The PDK used here is IHP SG13G2 with a modified .lib file: the timing, capacitance and power values were changed, while the .lef, .gds and wire RC files are unchanged. All results below are for the modified .lib, and differ from what the original PDK gives.

===== src/rtl/mem_arb_pkg.sv =====
// Shared types and constants for the round-robin memory port arbiter.
// Imported by the interface, the picker and the arbiter top.
package mem_arb_pkg;

   localparam int NUM_PORTS  = 4;
   localparam int ADDR_W_DEF = 7;
   localparam int DATA_W_DEF = 8;
   localparam int CNT_W      = 4;

   typedef enum logic [1:0] {
      IDLE  = 2'd0,
      ISSUE = 2'd1,
      RESP  = 2'd2
   } arb_state_e;

   // Low bit of port idx's slice inside a packed multi-port bus.
   function automatic int slice_lo(input logic [1:0] idx, input int width);
      return int'(idx) * width;
   endfunction

endpackage


===== src/rtl/mem_port_arbiter_if.sv =====
// Requester-side handshake and memory_controller-side command bus.
// The slave modport is the arbiter's view; master is the surrounding system.
interface mem_port_arbiter_if
   import mem_arb_pkg::*;
#(
   parameter int ADDR_W = ADDR_W_DEF,
   parameter int DATA_W = DATA_W_DEF
);

   logic [NUM_PORTS-1:0]        req;
   logic [NUM_PORTS-1:0]        we;
   logic [NUM_PORTS*ADDR_W-1:0] req_addr;
   logic [NUM_PORTS*DATA_W-1:0] req_wdata;
   logic [NUM_PORTS-1:0]        ack;
   logic [NUM_PORTS*DATA_W-1:0] rdata;

   logic [1:0]                  mc_state;
   logic                        mc_en;
   logic [NUM_PORTS-1:0]        mc_read;
   logic [NUM_PORTS-1:0]        mc_write;
   logic [NUM_PORTS*ADDR_W-1:0] mc_address;
   logic [NUM_PORTS*DATA_W-1:0] mc_wdata;
   logic [NUM_PORTS*DATA_W-1:0] mc_rdata;

   modport slave (
      input  req, we, req_addr, req_wdata, mc_rdata,
      output ack, rdata, mc_state, mc_en, mc_read, mc_write, mc_address, mc_wdata
   );

   modport master (
      output req, we, req_addr, req_wdata, mc_rdata,
      input  ack, rdata, mc_state, mc_en, mc_read, mc_write, mc_address, mc_wdata
   );

endinterface


===== src/rtl/rr_pick.sv =====
// Combinational round-robin picker: first set request bit searching from
// last_grant+1 upward (mod 4); last_grant itself has the lowest priority.
module rr_pick
   import mem_arb_pkg::*;
(
   input  logic [NUM_PORTS-1:0] req_i,
   input  logic [1:0]           last_grant_i,
   output logic                 valid_o,
   output logic [1:0]           idx_o
);

   logic [1:0] cand [NUM_PORTS];

   genvar gi;
   generate
      for (gi = 0; gi < NUM_PORTS; gi++) begin : g_cand
         assign cand[gi] = last_grant_i + 2'(gi + 1);
      end
   endgenerate

   // Walk from lowest to highest priority so the nearest requester wins.
   always_comb begin
      idx_o = cand[0];
      for (int k = NUM_PORTS - 1; k >= 0; k--) begin
         if (req_i[cand[k]]) begin
            idx_o = cand[k];
         end
      end
   end

   assign valid_o = |req_i;

endmodule


===== src/rtl/mem_port_arbiter.sv =====
// Round-robin front end for memory_controller: grants one of four requesters,
// holds its command for MEM_LATENCY cycles, then returns read data and an ack.
module mem_port_arbiter
   import mem_arb_pkg::*;
#(
   parameter int MEM_LATENCY = 2,
   parameter int ADDR_W      = ADDR_W_DEF,
   parameter int DATA_W      = DATA_W_DEF
)(
   input  logic              clk,
   input  logic              rst_n,
   mem_port_arbiter_if.slave bus
);

   arb_state_e        state_q, state_d;
   logic [1:0]        idx_q, idx_d;
   logic [1:0]        last_grant_q, last_grant_d;
   logic              we_q, we_d;
   logic [ADDR_W-1:0] addr_q, addr_d;
   logic [DATA_W-1:0] wdata_q, wdata_d;
   logic [CNT_W-1:0]  cnt_q, cnt_d;
   logic [DATA_W-1:0] rdata_q [NUM_PORTS];
   logic [DATA_W-1:0] rdata_d [NUM_PORTS];

   logic              pick_valid;
   logic [1:0]        pick_idx;
   logic              issue_active;
   logic              resp_active;

   rr_pick u_rr_pick (
      .req_i        (bus.req),
      .last_grant_i (last_grant_q),
      .valid_o      (pick_valid),
      .idx_o        (pick_idx)
   );

   // last_grant resets to 3 so that port 0 is first in line.
   always_ff @(posedge clk or negedge rst_n) begin
      if (!rst_n) begin
         state_q      <= IDLE;
         idx_q        <= '0;
         last_grant_q <= 2'd3;
         we_q         <= 1'b0;
         addr_q       <= '0;
         wdata_q      <= '0;
         cnt_q        <= '0;
         for (int p = 0; p < NUM_PORTS; p++) begin
            rdata_q[p] <= '0;
         end
      end else begin
         state_q      <= state_d;
         idx_q        <= idx_d;
         last_grant_q <= last_grant_d;
         we_q         <= we_d;
         addr_q       <= addr_d;
         wdata_q      <= wdata_d;
         cnt_q        <= cnt_d;
         rdata_q      <= rdata_d;
      end
   end

   always_comb begin
      state_d      = state_q;
      idx_d        = idx_q;
      last_grant_d = last_grant_q;
      we_d         = we_q;
      addr_d       = addr_q;
      wdata_d      = wdata_q;
      cnt_d        = cnt_q;
      rdata_d      = rdata_q;

      unique case (state_q)
         IDLE: begin
            if (pick_valid) begin
               idx_d   = pick_idx;
               we_d    = bus.we[pick_idx];
               addr_d  = bus.req_addr[slice_lo(pick_idx, ADDR_W) +: ADDR_W];
               wdata_d = bus.req_wdata[slice_lo(pick_idx, DATA_W) +: DATA_W];
               cnt_d   = CNT_W'(MEM_LATENCY - 1);
               state_d = ISSUE;
            end
         end
         ISSUE: begin
            // The controller's output is only trusted on the final hold cycle.
            if (cnt_q == '0) begin
               if (!we_q) begin
                  rdata_d[idx_q] = bus.mc_rdata[slice_lo(idx_q, DATA_W) +: DATA_W];
               end
               state_d = RESP;
            end else begin
               cnt_d = cnt_q - CNT_W'(1);
            end
         end
         RESP: begin
            last_grant_d = idx_q;
            state_d      = IDLE;
         end
         default: begin
            state_d = IDLE;
         end
      endcase
   end

   assign issue_active = (state_q == ISSUE);
   assign resp_active  = (state_q == RESP);
   assign bus.mc_en    = issue_active;
   assign bus.mc_state = idx_q;

   // Command lines decode straight from reset-cleared registers, so a reset
   // mid-transaction drops them without waiting for a clock edge.
   genvar gi;
   generate
      for (gi = 0; gi < NUM_PORTS; gi++) begin : g_port
         logic sel;
         assign sel = issue_active && (idx_q == 2'(gi));

         assign bus.mc_read[gi]  = sel && !we_q;
         assign bus.mc_write[gi] = sel && we_q;
         assign bus.mc_address[gi*ADDR_W +: ADDR_W] = sel ? addr_q : '0;
         assign bus.mc_wdata[gi*DATA_W +: DATA_W]   = sel ? wdata_q : '0;
         assign bus.ack[gi] = resp_active && (idx_q == 2'(gi));
         assign bus.rdata[gi*DATA_W +: DATA_W]      = rdata_q[gi];
      end
   endgenerate

endmodule


===== src/flat_wrapper.sv =====
// flat-port wrapper written by rule: the top's interface ports become plain ports
module mem_port_arbiter_flat import mem_arb_pkg::*;
#(
   parameter int MEM_LATENCY = 2,
   parameter int ADDR_W      = ADDR_W_DEF,
   parameter int DATA_W      = DATA_W_DEF
)
  (clk, rst_n, bus_req, bus_we, bus_req_addr, bus_req_wdata, bus_mc_rdata, bus_ack, bus_rdata, bus_mc_state, bus_mc_en, bus_mc_read, bus_mc_write, bus_mc_address, bus_mc_wdata);
  mem_port_arbiter_if #(.ADDR_W(ADDR_W), .DATA_W(DATA_W)) bus_i ();
  input  logic clk;
  input  logic rst_n;
  input wire logic [$bits(bus_i.req)-1:0] bus_req;
  input wire logic [$bits(bus_i.we)-1:0] bus_we;
  input wire logic [$bits(bus_i.req_addr)-1:0] bus_req_addr;
  input wire logic [$bits(bus_i.req_wdata)-1:0] bus_req_wdata;
  input wire logic [$bits(bus_i.mc_rdata)-1:0] bus_mc_rdata;
  output wire logic [$bits(bus_i.ack)-1:0] bus_ack;
  output wire logic [$bits(bus_i.rdata)-1:0] bus_rdata;
  output wire logic [$bits(bus_i.mc_state)-1:0] bus_mc_state;
  output wire logic [$bits(bus_i.mc_en)-1:0] bus_mc_en;
  output wire logic [$bits(bus_i.mc_read)-1:0] bus_mc_read;
  output wire logic [$bits(bus_i.mc_write)-1:0] bus_mc_write;
  output wire logic [$bits(bus_i.mc_address)-1:0] bus_mc_address;
  output wire logic [$bits(bus_i.mc_wdata)-1:0] bus_mc_wdata;
  assign bus_i.req = bus_req;
  assign bus_i.we = bus_we;
  assign bus_i.req_addr = bus_req_addr;
  assign bus_i.req_wdata = bus_req_wdata;
  assign bus_i.mc_rdata = bus_mc_rdata;
  assign bus_ack = bus_i.ack;
  assign bus_rdata = bus_i.rdata;
  assign bus_mc_state = bus_i.mc_state;
  assign bus_mc_en = bus_i.mc_en;
  assign bus_mc_read = bus_i.mc_read;
  assign bus_mc_write = bus_i.mc_write;
  assign bus_mc_address = bus_i.mc_address;
  assign bus_mc_wdata = bus_i.mc_wdata;
  mem_port_arbiter #(.MEM_LATENCY(MEM_LATENCY), .ADDR_W(ADDR_W), .DATA_W(DATA_W)) u_core (.clk(clk), .rst_n(rst_n), .bus(bus_i));
endmodule

===== config.mk =====
export PLATFORM = ihp-sg13g2
export DESIGN_NAME = mem_port_arbiter_flat
export DESIGN_NICKNAME = d
export VERILOG_FILES = /design/src/rtl/mem_arb_pkg.sv /design/src/rtl/mem_port_arbiter_if.sv /design/src/rtl/rr_pick.sv /design/src/rtl/mem_port_arbiter.sv /design/src/flat_wrapper.sv
export SDC_FILE = /design/constraint.sdc
export NUM_CORES = 1
export LEC_CHECK = 0
export BUFFER_PORTS_ARGS = -buffer_cell sg13g2_buf_2
export CAP_MARGIN = 20
export CORE_ASPECT_RATIO = 1.75
export CORE_UTILIZATION = 40
export CTS_CLUSTER_DIAMETER = 120
export CTS_CLUSTER_SIZE = 5
export DETAILED_ROUTE_END_ITERATION = 6
export LIB_FILES = /design/modified/sg13g2_stdcell_typ_1p20V_25C.lib
export MAX_ROUTING_LAYER = Metal4
export PLACE_DENSITY = 0.79
export SLEW_MARGIN = 20
export SYNTH_ARGS = -nofsm -noshare
export SYNTH_HDL_FRONTEND = slang
export SYNTH_HIERARCHICAL = 1
export SYNTH_SLANG_ARGS = --single-unit
export TNS_END_PERCENT = 20

===== constraint.sdc =====
create_clock -name clk -period 1 [get_ports clk]
set_input_delay 0.1 -clock clk [delete_from_list [all_inputs] [get_ports clk]]
set_output_delay 0.1 -clock clk [all_outputs]
set_load 0.01 [all_outputs]

===== ihp-sg13g2_excerpts/config.mk =====
# From ihp-sg13g2/config.mk (excerpt)
# The design's config.mk overrides what is set with ?=.
export DONT_USE_CELLS += \
sg13g2_lgcp_1 \
sg13g2_sighold \
sg13g2_slgcp_1 \
sg13g2_dfrbp_2
export MIN_ROUTING_LAYER    ?= Metal2
export MAX_ROUTING_LAYER    ?= Metal5

===== ihp-sg13g2_excerpts/tech.lef =====
# From ihp-sg13g2/lef/sg13g2_tech.lef (excerpt)
LAYER Metal2
  TYPE ROUTING ;
  DIRECTION VERTICAL ;
  PITCH 0.48 ;
  WIDTH 0.20 ;
END Metal2
LAYER Metal3
  TYPE ROUTING ;
  DIRECTION HORIZONTAL ;
  PITCH 0.42 ;
  WIDTH 0.20 ;
END Metal3
LAYER Metal4
  TYPE ROUTING ;
  DIRECTION VERTICAL ;
  PITCH 0.48 ;
  WIDTH 0.20 ;
END Metal4
LAYER Metal5
  TYPE ROUTING ;
  DIRECTION HORIZONTAL ;
  PITCH 0.42 ;
  WIDTH 0.20 ;
END Metal5
# From ihp-sg13g2/lef/sg13g2_stdcell.lef (excerpt)
SITE CoreSite
  CLASS CORE ;
  SIZE 0.48 BY 3.78 ;
END CoreSite

===== ihp-sg13g2_excerpts/setRC.tcl =====
# From ihp-sg13g2/setRC.tcl (excerpt)
# Resistance in kohm and capacitance in pF, per um of wire. Final timing uses extracted values instead.
set_layer_rc -layer Metal2 -resistance 2.53519E-03 -capacitance 1.69121E-04
set_layer_rc -layer Metal3 -resistance 1.54329E-03 -capacitance 1.82832E-04
set_layer_rc -layer Metal4 -resistance 6.31424E-04 -capacitance 1.66454E-04
set_layer_rc -layer Metal5 -resistance 6.84051E-04 -capacitance 8.57431E-05
set_wire_rc -signal -resistance 2.07259E-03 -capacitance 1.73072E-04
set_wire_rc -clock -resistance 2.48603E-03 -capacitance 1.44812E-04

===== ihp-sg13g2_excerpts/modified/cells.lib =====
/* Modified .lib (not the original IHP SG13G2 values) */
/* An excerpt, not the whole library; the values are the modified ones that the flow read. Cells:
   for some kinds of gate, the type with the most instances after synthesis. It also covers part of
   the worst setup path after synthesis. Delay tables are given for some arcs of that path, cut to
   the rows and columns near its slews and loads. Of an arc's conditions, only those that set its
   delay on the path are kept. The other tables are samples, cut to their first index points.
   Everything else is left out. */
/* /design/modified/sg13g2_stdcell_typ_1p20V_25C.lib (modified) */
library (sg13g2_stdcell_typ_1p20V_25C) {
  delay_model : table_lookup;
  capacitive_load_unit (1,pf);
  leakage_power_unit : "1pW";
  time_unit : "1ns";
  voltage_unit : "1V";
  nom_voltage : 1.2;
  power_lut_template (POWER_7x7ds1) {
    variable_1 : input_transition_time;
    variable_2 : total_output_net_capacitance;
  }
  lu_table_template (TIMING_DELAY_7x7ds1) {
    variable_1 : input_net_transition;
    variable_2 : total_output_net_capacitance;
  }
  power_lut_template (passive_POWER_7x1ds1) {
    variable_1 : input_transition_time;
  }
  cell (sg13g2_a22oi_1) {
    area : 10.8486;
    cell_leakage_power : 155.529;
    pin (Y) {
      direction : "output";
      function : "!((A1*A2)+(B1*B2))";
      max_capacitance : 0.3;
      timing () {
        related_pin : "A2";
        timing_sense : negative_unate;
        timing_type : combinational;
        when : "(A1 * B1)";
        cell_fall (TIMING_DELAY_7x7ds1) {
          index_1 ("0.0186, 0.0966");
          index_2 ("0.001, 0.0234");
          values ( \
            "0.0449955, 0.133317", \
            "0.0730711, 0.168036" \
          );
        }
      }
    }
    pin (A1) {
      direction : "input";
      capacitance : 0.00242082;
    }
    pin (A2) {
      direction : "input";
      capacitance : 0.00241464;
    }
    pin (B1) {
      direction : "input";
      capacitance : 0.00236954;
    }
    pin (B2) {
      direction : "input";
      capacitance : 0.002352;
    }
  }
  cell (sg13g2_and2_1) {
    area : 9.072;
    cell_leakage_power : 148.619;
    pin (X) {
      direction : "output";
      function : "(A*B)";
      max_capacitance : 0.3;
      timing () {
        related_pin : "A";
        timing_sense : positive_unate;
        timing_type : combinational;
        cell_rise (TIMING_DELAY_7x7ds1) {
          index_1 ("0.0186, 0.0966, 0.174");
          index_2 ("0.001, 0.0234, 0.039");
          values ( \
            "0.0344747, 0.0702426, 0.0929682", \
            "0.0512133, 0.0874874, 0.110173", \
            "0.0621977, 0.0989014, 0.121705" \
          );
        }
      }
      internal_power () {
        related_pin : "B";
        rise_power (POWER_7x7ds1) {
          index_1 ("0.0186, 0.0966, 0.174");
          index_2 ("0.001, 0.0234");
          values ( \
            "0.0119194, 0.0125333", \
            "0.0115434, 0.0120929", \
            "0.0114749, 0.011933" \
          );
        }
      }
    }
    pin (A) {
      direction : "input";
      capacitance : 0.00200862;
    }
    pin (B) {
      direction : "input";
      capacitance : 0.00200353;
    }
  }
  cell (sg13g2_buf_2) {
    area : 9.072;
    cell_leakage_power : 304.996;
    pin (X) {
      direction : "output";
      function : "A";
      max_capacitance : 0.6;
    }
    pin (A) {
      direction : "input";
      capacitance : 0.0021216;
    }
  }
  cell (sg13g2_buf_4) {
    area : 14.5152;
    pin (X) {
      direction : "output";
      function : "A";
      max_capacitance : 1.2;
      timing () {
        related_pin : "A";
        timing_sense : positive_unate;
        timing_type : combinational;
        cell_rise (TIMING_DELAY_7x7ds1) {
          index_1 ("0.0186, 0.0966");
          index_2 ("0.001, 0.0936");
          values ( \
            "0.0680282, 0.140613", \
            "0.10806, 0.18178" \
          );
        }
      }
    }
    pin (A) {
      direction : "input";
      capacitance : 0.00299874;
    }
  }
  cell (sg13g2_dfrbpq_1) {
    area : 48.9888;
    cell_leakage_power : 474.78;
    pin (Q) {
      direction : "output";
      function : "IQ";
      max_capacitance : 0.3;
      timing () {
        related_pin : "CLK";
        timing_sense : non_unate;
        timing_type : rising_edge;
        cell_rise (TIMING_DELAY_7x7ds1) {
          index_1 ("0.0186, 0.0966, 0.174");
          index_2 ("0.001, 0.0234, 0.039");
          values ( \
            "0.0969134, 0.137365, 0.164221", \
            "0.120207, 0.161015, 0.187943", \
            "0.136122, 0.176855, 0.203776" \
          );
        }
      }
    }
    pin (CLK) {
      direction : "input";
      capacitance : 0.00252041;
      internal_power () {
        rise_power (passive_POWER_7x1ds1) {
          index_1 ("0.0186, 0.0966, 0.174");
          values ( \
            "0.012041, 0.0116199, 0.0116487" \
          );
        }
      }
    }
    pin (D) {
      direction : "input";
      capacitance : 0.00129185;
    }
    pin (RESET_B) {
      direction : "input";
      capacitance : 0.00462886;
    }
    ff (IQ,IQN) {
      clear : "RESET_B'";
      clocked_on : "CLK";
      next_state : "D";
    }
  }
  cell (sg13g2_inv_1) {
    area : 5.4432;
    cell_leakage_power : 59.853;
    pin (Y) {
      direction : "output";
      function : "!(A)";
      max_capacitance : 0.3;
      timing () {
        related_pin : "A";
        timing_sense : negative_unate;
        timing_type : combinational;
        cell_fall (TIMING_DELAY_7x7ds1) {
          index_1 ("0.0186, 0.0966");
          index_2 ("0.001, 0.0234");
          values ( \
            "0.013521, 0.0490608", \
            "0.0269853, 0.080138" \
          );
        }
      }
    }
    pin (A) {
      direction : "input";
      capacitance : 0.0028101;
    }
  }
  cell (sg13g2_mux2_1) {
    area : 18.144;
    cell_leakage_power : 406.459;
    pin (X) {
      direction : "output";
      function : "(!S*A0)+(S*A1)";
      max_capacitance : 0.3;
      internal_power () {
        related_pin : "S";
        rise_power (POWER_7x7ds1) {
          index_1 ("0.0186, 0.0966");
          index_2 ("0.001, 0.0234");
          values ( \
            "0.016792, 0.0174961", \
            "0.016623, 0.0172915" \
          );
        }
      }
    }
    pin (A0) {
      direction : "input";
      capacitance : 0.00189077;
    }
    pin (A1) {
      direction : "input";
      capacitance : 0.00196153;
    }
    pin (S) {
      direction : "input";
      capacitance : 0.00343421;
    }
  }
  cell (sg13g2_mux4_1) {
    area : 38.1024;
    pin (X) {
      direction : "output";
      function : "(A0*(!S0*!S1))+(A1*(S0*!S1))+(A2*(!S0*S1))+(A3*(S0*S1))";
      max_capacitance : 0.3;
      timing () {
        related_pin : "S0";
        timing_sense : negative_unate;
        timing_type : combinational;
        when : "(A2 * !A3 * S1)";
        cell_fall (TIMING_DELAY_7x7ds1) {
          index_1 ("0.0186, 0.0966");
          index_2 ("0.001, 0.0234, 0.039");
          values ( \
            "0.140281, 0.198561, 0.227524", \
            "0.168788, 0.226966, 0.256007" \
          );
        }
      }
    }
    pin (A0) {
      direction : "input";
      capacitance : 0.00189203;
    }
    pin (A1) {
      direction : "input";
      capacitance : 0.00187662;
    }
    pin (A2) {
      direction : "input";
      capacitance : 0.00189111;
    }
    pin (A3) {
      direction : "input";
      capacitance : 0.00193311;
    }
    pin (S0) {
      direction : "input";
      capacitance : 0.00560917;
    }
    pin (S1) {
      direction : "input";
      capacitance : 0.00341227;
    }
  }
  cell (sg13g2_nand2b_1) {
    area : 9.072;
    cell_leakage_power : 131.19;
    pin (Y) {
      direction : "output";
      function : "!(!A_N*B)";
      max_capacitance : 0.3;
      timing () {
        related_pin : "A_N";
        timing_sense : positive_unate;
        timing_type : combinational;
        cell_rise (TIMING_DELAY_7x7ds1) {
          index_1 ("0.0186, 0.0966, 0.174");
          index_2 ("0.001, 0.0234");
          values ( \
            "0.0291703, 0.0658353", \
            "0.047847, 0.0848316", \
            "0.059626, 0.0969489" \
          );
        }
      }
    }
    pin (A_N) {
      direction : "input";
      capacitance : 0.0017489;
    }
    pin (B) {
      direction : "input";
      capacitance : 0.00235979;
    }
  }
  cell (sg13g2_nor3_1) {
    area : 9.072;
    cell_leakage_power : 106.494;
    pin (Y) {
      direction : "output";
      function : "!(A+B+C)";
      max_capacitance : 0.3;
      timing () {
        related_pin : "A";
        timing_sense : negative_unate;
        timing_type : combinational;
        cell_rise (TIMING_DELAY_7x7ds1) {
          index_1 ("0.0186, 0.0966");
          index_2 ("0.001, 0.0234");
          values ( \
            "0.0560396, 0.201189", \
            "0.0747082, 0.221178" \
          );
        }
      }
    }
    pin (A) {
      direction : "input";
      capacitance : 0.00204747;
    }
    pin (B) {
      direction : "input";
      capacitance : 0.00205514;
    }
    pin (C) {
      direction : "input";
      capacitance : 0.00197116;
    }
  }
  cell (sg13g2_o21ai_1) {
    area : 9.072;
    cell_leakage_power : 103.845;
    pin (Y) {
      direction : "output";
      function : "!((A1+A2)*B1)";
      max_capacitance : 0.3;
      timing () {
        related_pin : "B1";
        timing_sense : negative_unate;
        timing_type : combinational;
        when : "(!A1 * A2)";
        cell_rise (TIMING_DELAY_7x7ds1) {
          index_1 ("0.0186, 0.0966");
          index_2 ("0.001, 0.0234");
          values ( \
            "0.013892, 0.0550474", \
            "0.0264958, 0.0780457" \
          );
        }
      }
    }
    pin (A1) {
      direction : "input";
      capacitance : 0.00266352;
    }
    pin (A2) {
      direction : "input";
      capacitance : 0.00263907;
    }
    pin (B1) {
      direction : "input";
      capacitance : 0.00253561;
    }
  }
  cell (sg13g2_or2_1) {
    area : 9.072;
    cell_leakage_power : 144.768;
    pin (X) {
      direction : "output";
      function : "(A+B)";
      max_capacitance : 0.3;
    }
    pin (A) {
      direction : "input";
      capacitance : 0.00214781;
    }
    pin (B) {
      direction : "input";
      capacitance : 0.00199849;
    }
  }
  cell (sg13g2_or2_2) {
    area : 10.8864;
    pin (X) {
      direction : "output";
      function : "(A+B)";
      max_capacitance : 0.6;
      timing () {
        related_pin : "A";
        timing_sense : positive_unate;
        timing_type : combinational;
        cell_fall (TIMING_DELAY_7x7ds1) {
          index_1 ("0.0186, 0.0966");
          index_2 ("0.001, 0.0468, 0.078");
          values ( \
            "0.0711357, 0.117421, 0.139599", \
            "0.0892227, 0.135816, 0.158194" \
          );
        }
      }
    }
    pin (A) {
      direction : "input";
      capacitance : 0.0021368;
    }
    pin (B) {
      direction : "input";
      capacitance : 0.00198676;
    }
  }
  cell (sg13g2_xnor2_1) {
    area : 14.5152;
    cell_leakage_power : 317.47;
    pin (Y) {
      direction : "output";
      function : "!(A^B)";
      max_capacitance : 0.3;
      timing () {
        related_pin : "A";
        timing_sense : non_unate;
        timing_type : combinational;
        cell_rise (TIMING_DELAY_7x7ds1) {
          index_1 ("0.0186, 0.0966");
          index_2 ("0.001, 0.0234");
          values ( \
            "0.0353575, 0.12117", \
            "0.0532596, 0.142079" \
          );
        }
      }
    }
    pin (A) {
      direction : "input";
      capacitance : 0.00556557;
    }
    pin (B) {
      direction : "input";
      capacitance : 0.00503743;
    }
  }
}

# results with the modified .lib
Use of the excerpt's cells after synthesis
{"lib_cell": "and2_1", "n": 68, "total_area_um2": 616.9}
{"lib_cell": "dfrbpq_1", "n": 58, "total_area_um2": 2841.4}
{"lib_cell": "mux2_1", "n": 48, "total_area_um2": 870.9}
{"lib_cell": "mux4_1", "n": 24, "total_area_um2": 914.5}
{"lib_cell": "inv_1", "n": 10, "total_area_um2": 54.4}
{"lib_cell": "buf_2", "n": 9, "total_area_um2": 81.6}
{"lib_cell": "o21ai_1", "n": 9, "total_area_um2": 81.6}
{"lib_cell": "nor3_1", "n": 7, "total_area_um2": 63.5}
{"lib_cell": "nand2b_1", "n": 6, "total_area_um2": 54.4}
{"lib_cell": "buf_4", "n": 3, "total_area_um2": 43.5}
{"lib_cell": "a22oi_1", "n": 3, "total_area_um2": 32.5}
{"lib_cell": "or2_1", "n": 2, "total_area_um2": 18.1}
{"lib_cell": "xnor2_1", "n": 1, "total_area_um2": 14.5}
{"lib_cell": "or2_2", "n": 1, "total_area_um2": 10.9}
{"lib_cell": "other types (14)", "n": 38, "total_area_um2": 415.5}
{"lib_cell": "total", "n": 287, "total_area_um2": 6114.4}

Worst setup path after synthesis, arc by arc
No wires, ideal clock.
{"block": "synth_launch", "path_kind": "register to register", "launch_clock_arrival_ns": 0.0000}
{"lib_cell": "dfrbpq_1", "arc": "CLK -> Q", "edge_in_out": "rise -> rise", "input_transition_ns": 0.0000, "output_load_pF": 0.0029, "arc_delay_ns": 0.0947}
{"lib_cell": "inv_1", "arc": "A -> Y", "edge_in_out": "rise -> fall", "input_transition_ns": 0.0151, "output_load_pF": 0.0182, "arc_delay_ns": 0.0396}
{"lib_cell": "or2_2", "arc": "A -> X", "edge_in_out": "fall -> fall", "input_transition_ns": 0.0405, "output_load_pF": 0.0025, "arc_delay_ns": 0.0777}
{"lib_cell": "o21ai_1", "arc": "B1 -> Y", "edge_in_out": "fall -> rise", "input_transition_ns": 0.0192, "output_load_pF": 0.0024, "arc_delay_ns": 0.0167}
{"lib_cell": "a22oi_1", "arc": "A2 -> Y", "edge_in_out": "rise -> fall", "input_transition_ns": 0.0318, "output_load_pF": 0.0025, "arc_delay_ns": 0.0556}
{"lib_cell": "o21ai_1", "arc": "B1 -> Y", "edge_in_out": "fall -> rise", "input_transition_ns": 0.0440, "output_load_pF": 0.0031, "arc_delay_ns": 0.0222}
{"lib_cell": "buf_4", "arc": "A -> X", "edge_in_out": "rise -> rise", "input_transition_ns": 0.0369, "output_load_pF": 0.0499, "arc_delay_ns": 0.1159}
{"lib_cell": "buf_4", "arc": "A -> X", "edge_in_out": "rise -> rise", "input_transition_ns": 0.0634, "output_load_pF": 0.0624, "arc_delay_ns": 0.1396}
{"lib_cell": "mux4_1", "arc": "S0 -> X", "edge_in_out": "rise -> fall", "input_transition_ns": 0.0752, "output_load_pF": 0.0019, "arc_delay_ns": 0.1634}
{"lib_cell": "mux2_1", "arc": "A1 -> X", "edge_in_out": "fall -> fall", "input_transition_ns": 0.0254, "output_load_pF": 0.0013, "arc_delay_ns": 0.0726}
{"block": "synth_capture", "t_arrival_ns": 0.7979, "t_required_ns": 0.9266, "slack_ns": 0.1286}

# results with the modified .lib
==> impl_metrics.csv <==
group,metric,value,unit
run_status,outcome,"complete, but fails checks",
run_status,failed_checks,"fanout limit",
logic_synthesis,yosysTopAreaCell,"sg13g2_dfrbpq_1",
global_route,grtUsagemetal2,0.248,
sta,timing.final.setup_violations,0,
die,ioPinCount,209,
clock_tree,htree_num_levels,4,
route,via_count,3168,
layout,antenna_cells_inserted,0,
die,std_cell_rows,42,
logic_synthesis,synth_ff_type,"sg13g2_dfrbpq_1",
global_route,grt_most_used_layer,"Metal2",
global_route,via_count_of_the_first_global_routing_pass,3278,
worst_setup_path,cp.required,0.90,ns
layout,drive_gt1_frac,0.473,
worst_setup_path,setup.reg_to_reg.worst_slack,0.08,ns
route,detail_route.first_pass.iterations,4,
logic_synthesis,post_synth_most_frequent_cells,"sg13g2_and2_1, sg13g2_dfrbpq_1, sg13g2_mux2_1",
die,die_h,199,um
sta,final_max_tran_viols,0,
job,max_cap_viol_count,0,
clock_tree,clk_pin_slew_worst_paths,0.02,ns
die,nWellTaps,0,
route,drcViolationCount,0,
layout,postLayoutCoreUtil,0.639,
power_and_ir_drop,cellPowerDensity,1910,nW/um^2
global_route,groute.layer.metal4.usage,0,
sta,max_frequency,1040,MHz
logic_synthesis,average_size_of_a_mapped_cell,21.3,um^2
clock_tree,cts-root-buf,"sg13g2_buf_8",
sta,fanout_violations,1,
global_route,grtUsageTotal,0.129,
global_route,grt_start_max_net_pins,17,
route,routed_wl,18400,um
layout,syn_to_final_growth,54.4,%
worst_setup_path,timing.critical_path.to,"bus_mc_wdata[4]",
logic_synthesis,yosysWarnings,5,
worst_setup_path,worstSetupStartpointType,"flop",
sta,min_period_over_period,0.960,
logic_synthesis,synth_top_cells_by_area,"sg13g2_dfrbpq_1, sg13g2_mux4_1, sg13g2_mux2_1",
logic_synthesis,synthesis.instances,287,
sta,hold_viol,0,
die,die_span_in_x,128,um
place,portBuffers,208,
clock_tree,cts_max_path_buffers,2,
worst_setup_path,critPathCaptureType,"primary output",
logic_synthesis,post-synth-top-count-cell,"sg13g2_and2_1",
logic_synthesis,synthDistinctLibCells,28,
layout,stdcell_area,9440,um^2
logic_synthesis,mappedNetlistNets,389,
logic_synthesis,syn_area,6110,um^2
global_route,globalRoute.totalOverflow,0,
route,drt.antenna.violating_nets,0,
logic_synthesis,yosys_register_bits,58,
global_route,grt_antenna_before_repair,0,
hold_path,hold_class,"in2async",
clock_tree,cts.sink_count,58,
die,die-area,25500,um^2
worst_setup_path,critical_path.startpoint,"u_core/state_q[1]",
power_and_ir_drop,static_leakage,701,nW
layout,finish.net_count,654,
place,place_hpwl,14600,um
power_and_ir_drop,report.power.total,18.0,mW
sta,final_period_minus_worst_setup_slack,0.960,ns
clock_tree,tritoncts,"built",
place,place_congestion,0.796,
sta,worst_slew_pin_slew,0.213,ns
sta,finalHoldWorstSlack,0.0291,ns
sta,max-slew-margin-rel,0.915,
place,instance_area_at_placement,8110,um^2
worst_setup_path,worst_r2r_src,"u_core/last_grant_q[0]",
sta,fin_skew,0.00863,ns
global_route,grt_use_metal3,0.137,
route,vias_per_cell,5.70,
die,design.core.area,14800,um^2
clock_tree,insertion_delay,0.25,ns
power_and_ir_drop,irDropWorstVdd,25100,uV
worst_setup_path,data_arrival_time_of_the_critical_path,0.86,ns
logic_synthesis,netlist.area_leader.share,0.465,
sta,summed_negative_setup_slack_over_all_endpoints,0,ns
route,drt_first_iter_violations,148,
worst_setup_path,cp_max_fo,7,
worst_setup_path,logic_depth_of_the_worst_register_to_register_path,7,
worst_setup_path,timing.rr.end,"u_core/addr_q[1]",
global_route,grt_first_pass_wirelength,25400,um
route,detail_route.wl_per_cell,33.1,um
logic_synthesis,seq_area_frac_synth,0.465,
die,starting_density,0.414,
sta,unrepaired_setup_endpoints_after_global_routing,"true",
clock_tree,cts-buffers-inserted,17,
worst_setup_path,critical_path_class,"reg2out",
## worst min path at each step
stage	from	to	slack [ns]	depth (start not counted)
2_1_floorplan	rst_n	u_core/addr_q[0]	0.16	0
3_3_place_gp	u_core/cnt_q[3]	u_core/state_q[1]	0.17	1
3_5_place_dp	u_core/cnt_q[3]	u_core/state_q[1]	0.17	1
4_1_cts	rst_n	u_core/bus.rdata[10]	0.02	1
5_1_grt	rst_n	u_core/bus.rdata[10]	0.02	1
6_report	rst_n	u_core/bus.rdata[10]	0.03	1
## power breakdown
part	switching, mW	internal [mW]
combinational	2.03	5.61
clock	0.774	4.08
sequential	0.491	5.06
## layout by cell type, fill, tap and decap left out, drive strengths merged
cell type / Yosys / routed
a21oi: 2 / 2
a221oi: 1 / 1
a22oi: 3 / 3
and2: 68 / 68
buf: 18 / 281
dfrbpq: 58 / 58
inv: 10 / 16
mux2: 48 / 48
mux4: 24 / 24
nand2: 8 / 8
nand2b: 6 / 6
nand3b: 1 / 1
nor2: 7 / 7
nor2b: 6 / 6
nor3: 11 / 11
nor4: 1 / 1
o21ai: 9 / 9
or2: 3 / 3
or3: 1 / 1
or4: 1 / 1
xnor2: 1 / 1
## cell families after synthesis
kind of cell | Yosys count | share of synthesized area
xor+xnor | 1 | 0.00237
simple gates | 113 | 0.172
flops | 58 | 0.465
buf+inv | 28 | 0.0445
mux | 72 | 0.292
compound gates | 15 | 0.0240
## repair_timing
| action | in CTS | in global routing |
|---|---|---|
| resized for setup | 12 | 37 |
| pin swaps | 4 | 3 |
| endpoints found under the hold margin | 0 | 0 |
| endpoints found under the setup margin | 56 | 73 |
| hold buffers | 0 | 0 |
| setup buffers | 13 | 3 |
## metrics by stage
step / setup WS, ns / cells
6_report: 0.0400 / 556
5_1_grt: -0.0622 / 556
4_1_cts: -0.0159 / 554
3_5_place_dp: 0.0347 / 520
3_3_place_gp: 0.0525 / 520
2_1_floorplan: 0.129 / 287
## registers in the layout, indices dropped and copies added (netlist names)
| register | cells |
|---|---|
| u_core/bus.rdata | 32 |
| u_core/we_q | 1 |
| u_core/wdata_q | 8 |
| u_core/addr_q | 7 |
| u_core/cnt_q | 4 |
| u_core/bus.mc_state | 2 |
| u_core/state_q | 2 |
| u_core/last_grant_q | 2 |
## critical path, stage by stage (launching register included)
cell and delay (ns):
sg13g2_dfrbpq_2 0.11, sg13g2_nand2b_2 0.08, sg13g2_nor3_2 0.12, sg13g2_buf_8 0.11
sg13g2_buf_8 0.06, sg13g2_and2_1 0.05, sg13g2_buf_8 0.07
## area by class of cell
cell class                      count  area [um^2]
Fill cell                         680         5340
Multi-Input combinational cell    201         3010
Sequential cell                    58         2840
Timing Repair Buffer              264         2750
Clock buffer                       17          749
Inverter                           10         56.2
Clock inverter                      6         32.7
## per-layer routing
| metal | wire [um] | vias up |
|---|---|---|
| Metal5 | 0 | - |
| Metal2 | 10700 | 1484 |
| Metal1 | - | 1627 |
| Metal4 | 236 | 0 |
| Metal3 | 7460 | 57 |
Power figures use the tool's default switching activity.
